[config.mk]
export PLATFORM = asap7
export DESIGN_NAME = alu_seq32
export DESIGN_NICKNAME = d
export VERILOG_FILES = /design/src/rtl/alu_pkg.sv /design/src/rtl/alu_seq32_flags.sv /design/src/rtl/alu_seq32.sv
export SDC_FILE = /design/constraint.sdc
export NUM_CORES = 1
export LEC_CHECK = 0
export BUFFER_PORTS_ARGS = -buffer_cell BUFx4_ASAP7_75t_R
export CORE_MARGIN = 1
export CORE_UTILIZATION = 30
export CORNER = BC
export DETAILED_ROUTE_END_ITERATION = 6
export GPL_TIMING_DRIVEN = 0
export SETUP_SLACK_MARGIN = 2.0
export SYNTH_ARGS = -nofsm -noshare
export SYNTH_HDL_FRONTEND = slang
export SYNTH_SLANG_ARGS = --single-unit
[constraint.sdc]
# times in ps, capacitances in fF
create_clock -name clk -period 910 [get_ports clk]
set_clock_uncertainty 10 [all_clocks]
set_input_delay 273 -clock clk [delete_from_list [all_inputs] [get_ports clk]]
set_output_delay 273 -clock clk [all_outputs]
set_load 3 [all_outputs]
[src/rtl/alu_pkg.sv]
// Shared definitions for the 16-bit ALU and the 32-bit sequencer built on it:
// opcodes, flag bit positions, sequencer op encoding and FSM states.
package alu_pkg;
   localparam int OPW = 8;
   localparam int FLW = 5;

   localparam logic [OPW-1:0] ALU_ADDCU = 8'b0000_0100;
   localparam logic [OPW-1:0] ALU_NOP   = 8'h00;

   localparam int FLG_Z = 4;
   localparam int FLG_C = 3;
   localparam int FLG_F = 2;
   localparam int FLG_L = 1;
   localparam int FLG_N = 0;

   typedef enum logic [1:0] {
      SEQ_ADD32  = 2'b00,
      SEQ_SUB32  = 2'b01,
      SEQ_CMP32U = 2'b10,
      SEQ_CMP32S = 2'b11
   } seq_op_e;

   typedef enum logic [1:0] {
      ST_IDLE = 2'b00,
      ST_LO   = 2'b01,
      ST_HI   = 2'b10,
      ST_DONE = 2'b11
   } seq_state_e;
endpackage

[src/rtl/alu_seq32_flags.sv]
// Combinational 32-bit flag former: merges the low-pass zero with the high-pass
// result/carry and operand signs into Z/C/F/L/N. Zero latency, no flow control.
module alu_seq32_flags
   import alu_pkg::*;
(
   input  logic           zero_lo,
   input  logic [15:0]    hi_c,
   input  logic           hi_carry,
   input  logic           a_sign,
   input  logic           beff_sign,
   input  logic [1:0]     op,
   output logic [FLW-1:0] flags
);
   logic r_sign;
   logic ovf;

   always_comb begin
      r_sign = hi_c[15];
      // Overflow is judged on the effective B, so sub/cmp reuse the add rule.
      ovf    = (~a_sign & ~beff_sign & r_sign) | (a_sign & beff_sign & ~r_sign);

      flags        = '0;
      flags[FLG_Z] = zero_lo & (hi_c == 16'h0000);
      flags[FLG_C] = hi_carry;
      flags[FLG_N] = r_sign;
      flags[FLG_F] = ovf;
      case (op)
         SEQ_CMP32U: flags[FLG_L] = ~hi_carry;
         SEQ_CMP32S: flags[FLG_L] = r_sign ^ ovf;
         default:    flags[FLG_L] = 1'b0;
      endcase
   end
endmodule

[src/rtl/alu_seq32.sv]
// 32-bit add/sub/compare as two chained passes on a shared 16-bit ALU; 3 clocks accept->rsp_valid.
// Response held until rsp_ready; req_ready only in IDLE. ALU_SEQ32_PSR_EN adds a sticky psr flag register.
module alu_seq32
   import alu_pkg::*;
(
   input  logic           clk,
   input  logic           reset,
   input  logic           req_valid,
   output logic           req_ready,
   input  logic [1:0]     req_op,
   input  logic [31:0]    req_a,
   input  logic [31:0]    req_b,
   output logic [15:0]    alu_a,
   output logic [15:0]    alu_b,
   output logic           alu_cin,
   output logic [OPW-1:0] alu_opcode,
   input  logic [15:0]    alu_c,
   input  logic [FLW-1:0] alu_flags,
`ifdef ALU_SEQ32_PSR_EN
   input  logic           psr_clr,
   output logic [FLW-1:0] psr,
`endif
   output logic           rsp_valid,
   input  logic           rsp_ready,
   output logic [31:0]    rsp_c,
   output logic [FLW-1:0] rsp_flags
);
   seq_state_e     state_q, state_d;
   seq_op_e        op_q, op_d;
   logic [31:0]    a_q, a_d;
   logic [31:0]    beff_q, beff_d;
   logic           carry_lo_q, carry_lo_d;
   logic           zero_lo_q, zero_lo_d;
   logic [15:0]    res_lo_q, res_lo_d;
   logic [31:0]    rsp_c_q, rsp_c_d;
   logic [FLW-1:0] rsp_flags_q, rsp_flags_d;
   logic [FLW-1:0] hi_flags;
   logic           flags_unused;

   assign flags_unused = ^alu_flags[FLG_F:FLG_N];

   alu_seq32_flags u_flags (
      .zero_lo   (zero_lo_q),
      .hi_c      (alu_c),
      .hi_carry  (alu_flags[FLG_C]),
      .a_sign    (a_q[31]),
      .beff_sign (beff_q[31]),
      .op        (op_q),
      .flags     (hi_flags)
   );

   always_comb begin
      state_d     = state_q;
      op_d        = op_q;
      a_d         = a_q;
      beff_d      = beff_q;
      carry_lo_d  = carry_lo_q;
      zero_lo_d   = zero_lo_q;
      res_lo_d    = res_lo_q;
      rsp_c_d     = rsp_c_q;
      rsp_flags_d = rsp_flags_q;
      alu_a       = 16'h0000;
      alu_b       = 16'h0000;
      alu_cin     = 1'b0;
      alu_opcode  = ALU_NOP;
      req_ready   = 1'b0;
      rsp_valid   = 1'b0;

      case (state_q)
         ST_IDLE: begin
            req_ready = 1'b1;
            if (req_valid) begin
               op_d    = seq_op_e'(req_op);
               a_d     = req_a;
               beff_d  = (seq_op_e'(req_op) == SEQ_ADD32) ? req_b : ~req_b;
               state_d = ST_LO;
            end
         end
         ST_LO: begin
            // Subtract as A + ~B + 1: the +1 enters through the low carry-in.
            alu_opcode = ALU_ADDCU;
            alu_a      = a_q[15:0];
            alu_b      = beff_q[15:0];
            alu_cin    = (op_q != SEQ_ADD32);
            carry_lo_d = alu_flags[FLG_C];
            zero_lo_d  = alu_flags[FLG_Z];
            res_lo_d   = alu_c;
            state_d    = ST_HI;
         end
         ST_HI: begin
            alu_opcode  = ALU_ADDCU;
            alu_a       = a_q[31:16];
            alu_b       = beff_q[31:16];
            alu_cin     = carry_lo_q;
            rsp_c_d     = (op_q[1]) ? 32'h0000_0000 : {alu_c, res_lo_q};
            rsp_flags_d = hi_flags;
            state_d     = ST_DONE;
         end
         ST_DONE: begin
            rsp_valid = 1'b1;
            if (rsp_ready) state_d = ST_IDLE;
         end
         default: state_d = ST_IDLE;
      endcase
   end

   always_ff @(posedge clk or posedge reset) begin
      if (reset) begin
         state_q     <= ST_IDLE;
         op_q        <= SEQ_ADD32;
         a_q         <= '0;
         beff_q      <= '0;
         carry_lo_q  <= 1'b0;
         zero_lo_q   <= 1'b0;
         res_lo_q    <= '0;
         rsp_c_q     <= '0;
         rsp_flags_q <= '0;
      end else begin
         state_q     <= state_d;
         op_q        <= op_d;
         a_q         <= a_d;
         beff_q      <= beff_d;
         carry_lo_q  <= carry_lo_d;
         zero_lo_q   <= zero_lo_d;
         res_lo_q    <= res_lo_d;
         rsp_c_q     <= rsp_c_d;
         rsp_flags_q <= rsp_flags_d;
      end
   end

   assign rsp_c     = rsp_c_q;
   assign rsp_flags = rsp_flags_q;

`ifdef ALU_SEQ32_PSR_EN
   logic [FLW-1:0] psr_q, psr_d;

   always_comb begin
      psr_d = psr_q;
      if (psr_clr)                     psr_d = '0;
      else if (rsp_valid && rsp_ready) psr_d = rsp_flags_q;
   end

   always_ff @(posedge clk or posedge reset) begin
      if (reset) psr_q <= '0;
      else       psr_q <= psr_d;
   end

   assign psr = psr_q;
`endif
endmodule

==> impl_metrics.toml, run 1 <==
[synthesis]
netlist_area_sq_um = 89.2
synthFlopType = "DFFASRHQNx1"
netlist_instances = 555
syn_avg_cell_area_sq_um = 0.161
synth_seq_cells = 123
synthDistinctLibCells = 31
yosysWarnings = 1
ys_seq_area_share_pct = 52.2
synth_async_sr_flop_share_pct = 100

[hold_path]
worstHoldStart = "rsp_c[13]$_DFFE_PP0P_"
hp-class = "reg -> reg"
hold_depth = 1
holdPathEnd = "rsp_c[13]$_DFFE_PP0P_"

[timing]
fmax_mhz = 1890
tightest_slew_ps = 100
slew_violations = 0
relSlewSlack_pct = 68.7
setup_violations = 0
setup_tns_ps = 0
whs_ps = 28.0
min_period_over_period_pct = 58.1
period_minus_slack_ps = 529
layout_setup_ws_ps = 381
final_hold_viol_count = 0
rsz0062_at_grt = "false"

[placed_design]
portBuffers = 159
place_ws_ps = 445
dp_hpwl_microns = 1690
gp_congestion = 0.551

[run]
drv_cap = 0

[finish]
multiInputGateArea_sq_um = 36.0
final_common_cell = "BUFx4"
areaGrowthSynthToFinish_pct = 35.4
diodes = 0
drive_gt1_share_pct = 40.3
nFillCells = 1477
mostFrequentLayoutCells = "160 x BUFx4, 123 x DFFASRHQNx1, 123 x TIEHIx1, 56 x OA21x2, 50 x AO21x1"
regArea_sq_um = 46.6
layout.nets = 954

[floorplanning]
core_region_area_sq_um = 292
initial_core_util_pct = 30.6
dieArea_sq_um = 370
die_w_microns = 19.2
rows = 63
die_h_microns = 19.2
ioPinCount = 171

[clock_tree]
holdBufCountCts = 0
cts_setup_buffers = 0
clock_latency_ps = 62
cts_root_buf = "BUFx4"
cts.clk_slew.worst_paths_ps = 12
cts_buffer_depth = 2
cts_tree = "built"
h-tree-depth = 4
numCtsBuffers = 17
cts_sinks = 123
cts-resized-gates = 0

[critical_path]
cp_data_required_time_ps = 627
critPathBufInv = 4
path_max_fanout = 10
r2r-start = "state_q[0]$_DFFE_PP0P_"
cpPeakStageDelay_ps = 55
worstPathArrival_ps = 246
r2r_end = "rsp_c[18]$_DFFE_PP0P_"
crit_slowest_cell = "DFFASRHQNx1"
crit_chain = "INVx2, NAND2x1, BUFx2, NAND2x1, BUFx2, BUFx4"
cpLargestDelayFamily = "buffers and inverters"
reg2regPathDepth = 4
endpoint_kind = "output port"
crit_path_start_kind = "flop"
path_class = "reg -> out"
reg2reg_slack_ps = 725

[drt]
wl_per_cell_microns = 2.20
ant_nets = 0
dr.pass1.iters = 3
dr_wl_m4_microns = 241
drc = 0
drtIter0Drc = 132
wl_m2_microns = 865
dr_total_vias = 6349
wl_m3_microns = 985
drt-total-wl_microns = 2210
via_per_inst = 6.34

[global_routing]
grt_pass1_vias = 6021
track_usage_pct = 7.40
grt_max_degree = 59
overflow = 0
grt_pass1_wl_microns = 3360

[power]
vdd_drop_max_uv = 2260
cellLeakagePower_uw = 0.0605
power_density_nw_per_um2 = 10400
finalPower_uw = 1260

[outcome]
status = "completed"
[synthesized netlist by cell type, types with 2 or more instances]
cell         number  area (sq um)
AND2x2            3         0.262
AND4x1           17          1.74
AO21x1           50          4.37
AO21x2            3         0.306
BUFx2            34          2.48
BUFx3            17          1.49
BUFx6f            3         0.437
DFFASRHQNx1     123          46.6
INVx1            42          1.84
INVx2             2         0.117
NAND2x1          34          2.97
NOR2x1           34          2.97
OA211x2           2         0.233
OA21x2           56          5.72
OAI21x1          32          3.73
OAI22x1          34          4.96
OR2x2             3         0.262
OR3x1             3         0.262
OR4x1            19          1.94
OR5x1             2         0.233
XNOR2x2          32          5.13
[sequential cells by signal, indices dropped and copies added, names as in the netlist]
signal,cells
a_q,32
beff_q,32
rsp_c,32
res_lo_q,16
rsp_flags,5
op_q,2
state_q,2
carry_lo_q,1
zero_lo_q,1
[metrics by stage]
step | utilization [%] | instance area, sq um | std cells
after floorplan | - | 94.8 | 683
final | 41.4 | 121 | 1002
after global placement | 39.3 | 115 | 968
after detailed placement | 39.5 | 115 | 970
after CTS | 41.4 | 121 | 1002
after global routing | 41.4 | 121 | 1002
[layout make-up]
type                            instances  area share, %
Buffer                                 55           3.74
Clock buffer                           19           3.12
Clock inverter                         13           1.39
Inverter                               45           1.71
Multi-Input combinational cell        330           29.8
Sequential cell                       123           38.6
Tap cell                              126           3.04
Tie cell                              130           4.70
Timing Repair Buffer                  161           14.0
[kinds of logic after synthesis]
| family | count (synthesis) | synth area share (%) |
|---|---|---|
| AOI/OAI and AO/OA | 178 | 21.8 |
| xor gates and xnor gates | 32 | 5.75 |
| buffers and inverters | 100 | 7.35 |
| DFF | 123 | 52.2 |
| other | 2 | 0.0980 |
| and+or+nand+nor | 120 | 12.8 |
[worst max path at each step]
stage | start | end | slack [ps] | cells after the start
after floorplan | reset | a_q[0]$_DFFE_PP0P_ | 399 | 1
after global placement | reset | rsp_c[11]$_DFFE_PP0P_ | 309 | 2
after detailed placement | state_q[0]$_DFFE_PP0P_ | alu_opcode[2] | 445 | 6
after CTS | state_q[0]$_DFFE_PP0P_ | alu_opcode[2] | 377 | 6
after global routing | state_q[0]$_DFFE_PP0P_ | alu_opcode[2] | 369 | 6
final | state_q[0]$_DFFE_PP0P_ | alu_opcode[2] | 381 | 6
[power by group]
group	total, uW	internal, uW	switching [uW]
clock network	226	126	99.9
logic	617	311	306
registers	416	342	74.1
total	1260	778	480
[worst reg2reg max path, stage delays in order, from the launching register on]
cell	delay (ps)
DFFASRHQNx1	55
BUFx3	28
NAND2x2	21
BUFx2	32
AO21x2	25
[metal layers]
metal / vias to the layer above / track usage (%) / share of wire, %
M1: 2359 / - / -
M2: 3518 / 17.2 / 39
M3: 376 / 13.6 / 45
M4: 96 / 2.84 / 11
M5: 0 / 2.98 / 5.3
M6: 0 / 0 / 0
M7: - / 0 / 0
No activity file was read; power rests on OpenSTA's default activity.
==> run 2: changes to the inputs <==
Settings changed: ABC_AREA set to 1.
Clock period 910 ps to 510 ps, I/O delays scaled along.
==> run 2 against run 1 <==
Clock power up 75%. Worst hold slack better by 0.45 ps. Design area down 1.0%. Via count down 2.6%. Global-route usage down 0.24 points. Largest power group unchanged. Power up 72%. Largest cell class unchanged. First-iteration DRC count down 25%. Synthesized cell count up 3.4%. Utilization down 0.29 points.
==> impl_metrics.toml, run 2 <==
[critical_path]
setup.worst_path.start = "state_q[1]$_DFFE_PP0P_"
path_class = "reg -> out"
path_max_fanout = 10
reg2regPathDepth = 5
cp-endpoint = "alu_b[8]"
reg2reg_slack_ps = 326
cp_data_required_time_ps = 347
r2r-start = "state_q[1]$_DFFE_PP0P_"
worstPathArrival_ps = 260
crit_path_start_kind = "flop"
r2r_end = "res_lo_q[2]$_DFFE_PP0P_"
endpoint_kind = "output port"

[finish]
drive_gt1_share_pct = 33.5
layout.nets = 974
final_common_cell = "BUFx4"
stdcell_area_sq_um = 120
areaGrowthSynthToFinish_pct = 35.2
fin_cells = 1021
mostFrequentLayoutCells = "161 x BUFx4, 123 x DFFASRHQNx1, 123 x TIEHIx1, 100 x AO21x1, 99 x NOR2x1"
diodes = 0

[placed_design]
place_ws_ps = 150
dp_hpwl_microns = 1600
dpl_cell_area_sq_um = 115
place_inst = 990
portBuffers = 160
gp_congestion = 0.519

[timing]
final_hold_viol_count = 0
slew_violations = 0
fmax_mhz = 2360
setup_violations = 0
tightest_slew_ps = 118
relSlewSlack_pct = 63.0
layout_setup_ws_ps = 87.2
period_minus_slack_ps = 423
setup_tns_ps = 0
whs_ps = 28.5
rsz0062_at_grt = "false"
min_period_over_period_pct = 82.9

[floorplanning]
core_region_area_sq_um = 291
die_h_microns = 19.2
rows = 63
initial_core_util_pct = 30.4
dieArea_sq_um = 368
die_w_microns = 19.2
ioPinCount = 171

[global_routing]
grt_pass1_wl_microns = 3240
track_usage_pct = 7.15
grt_pass1_vias = 5828
overflow = 0
grt_max_degree = 49

[clock_tree]
cts_sinks = 123
cts.clk_slew.worst_paths_ps = 12
h-tree-depth = 4
cts_root_buf = "BUFx4"
holdBufCountCts = 0
cts_buffer_depth = 2
clock_latency_ps = 62
cts-resized-gates = 0
cts_tree = "built"
cts_setup_buffers = 0
numCtsBuffers = 17

[power]
power_density_nw_per_um2 = 18000
cellLeakagePower_uw = 0.0586
vdd_drop_max_uv = 3700
comb_power_share_pct = 48.3
p_clk_share_pct = 18.3
seq_power_share_pct = 33.4
p_sw_uw = 820
p_sw_share_pct = 38.0
p_int_uw = 1340

[synthesis]
synth_seq_cells = 123
ys_seq_area_share_pct = 52.7
syn_avg_cell_area_sq_um = 0.154
synth_area_leaders = "DFFASRHQNx1 53%, AO21x1 9.9%, NOR2x1 9.8%"
synthTopCellsByCount = "123 x DFFASRHQNx1, 100 x AO21x1, 99 x NOR2x1"
synth_top_cell_by_area = "DFFASRHQNx1"
netlist_area_sq_um = 88.5
synthDistinctLibCells = 23
synthFlopType = "DFFASRHQNx1"
netlist_instances = 574
yosysWarnings = 1
synth_async_sr_flop_share_pct = 100
synth_top_area_share_pct = 52.7
synth.most_common_cell = "DFFASRHQNx1"

[drt]
dr.pass1.iters = 3
ant_nets = 0
drt-total-wl_microns = 2100
wl_per_cell_microns = 2.06
via_per_inst = 6.06
drtIter0Drc = 99
dr_total_vias = 6186
drc = 0

[run]
drv_cap = 0

[outcome]
status = "completed"

[hold_path]
hp-class = "reg -> reg"
worstHoldStart = "rsp_flags[2]$_DFFE_PP0P_"
-- run 2: cell types whose count changed in the layout (fill, tap and decap cells not counted), sizes merged, moves of 3 or more --
cell	previous run	this run
OR2	3	0
OR4	19	0
NOR2	34	100
AND3	2	33
OAI21	32	5
NAND2	35	10
AND4	17	0
AO21	53	120
OR3	3	0
INV	56	74
BUF	235	229
OA21	56	0
-- run 2: power by group through the flow --
stage	logic (uW)	registers, uW	clock network [uW]
2_1_floorplan	755	720	0
3_3_place_gp	1050	733	0
3_5_place_dp	1050	729	0
4_1_cts	1050	723	402
5_1_grt	1100	732	414
6_report	1040	721	396
-- run 2: per-layer routing --
metal	global-route usage, %	vias to the layer above	routed length (microns)	part of all wire, %
M1	-	2337	-	-
M2	16.9	3381	844	40
M3	13.1	386	938	45
M4	3.39	82	254	12
M5	1.93	0	66	3.1
M6	0	0	0	0
M7	0	-	0	0
-- run 2: area by class of cell --
cell class | count | area, sq um
fill | 1528 | 172
sequential | 123 | 46.6
multi-input combinational | 339 | 34.6
timing repair buffer | 162 | 17.0
tie | 130 | 5.69
buffer | 48 | 4.46
clock buffer | 19 | 3.83
tap | 126 | 3.67
inverter | 62 | 2.77
clock inverter | 12 | 1.06
-- run 2: cell families (layout without fill, tap and decap cells) --
family	after synthesis	in the layout	share of synthesized area, %
buffers and inverters	110	303	8.14
xor gates and xnor gates	32	32	5.80
DFF	123	123	52.7
and+or+nand+nor	147	147	14.7
other	2	130	0.0989
AOI/OAI and AO/OA	160	160	18.6
-- run 2: how the worst min path moves through the flow --
stage | end | slack (ps) | cells after the start
after floorplan | rsp_flags[2]$_DFFE_PP0P_ | 27 | 1
after global placement | rsp_flags[2]$_DFFE_PP0P_ | 28 | 1
after detailed placement | rsp_flags[2]$_DFFE_PP0P_ | 29 | 1
after CTS | rsp_flags[2]$_DFFE_PP0P_ | 29 | 1
after global routing | rsp_flags[2]$_DFFE_PP0P_ | 30 | 1
final | rsp_flags[2]$_DFFE_PP0P_ | 28 | 1
-- run 2: worst max-delay path: stages (launching register included) --
cell and delay (ps):
DFFASRHQNx1 56, INVx2 16, NAND2x1 22, BUFx3 28, BUFx3 27, OAI22x1 17
BUFx4 23
-- run 2: stage by stage --
step / utilization [%] / power, uW
finish: 41.1 / 2160
global route: 41.1 / 2240
CTS: 41.1 / 2180
detailed placement: 39.4 / 1780
global placement: 39.2 / 1780
floorplan: - / 1480
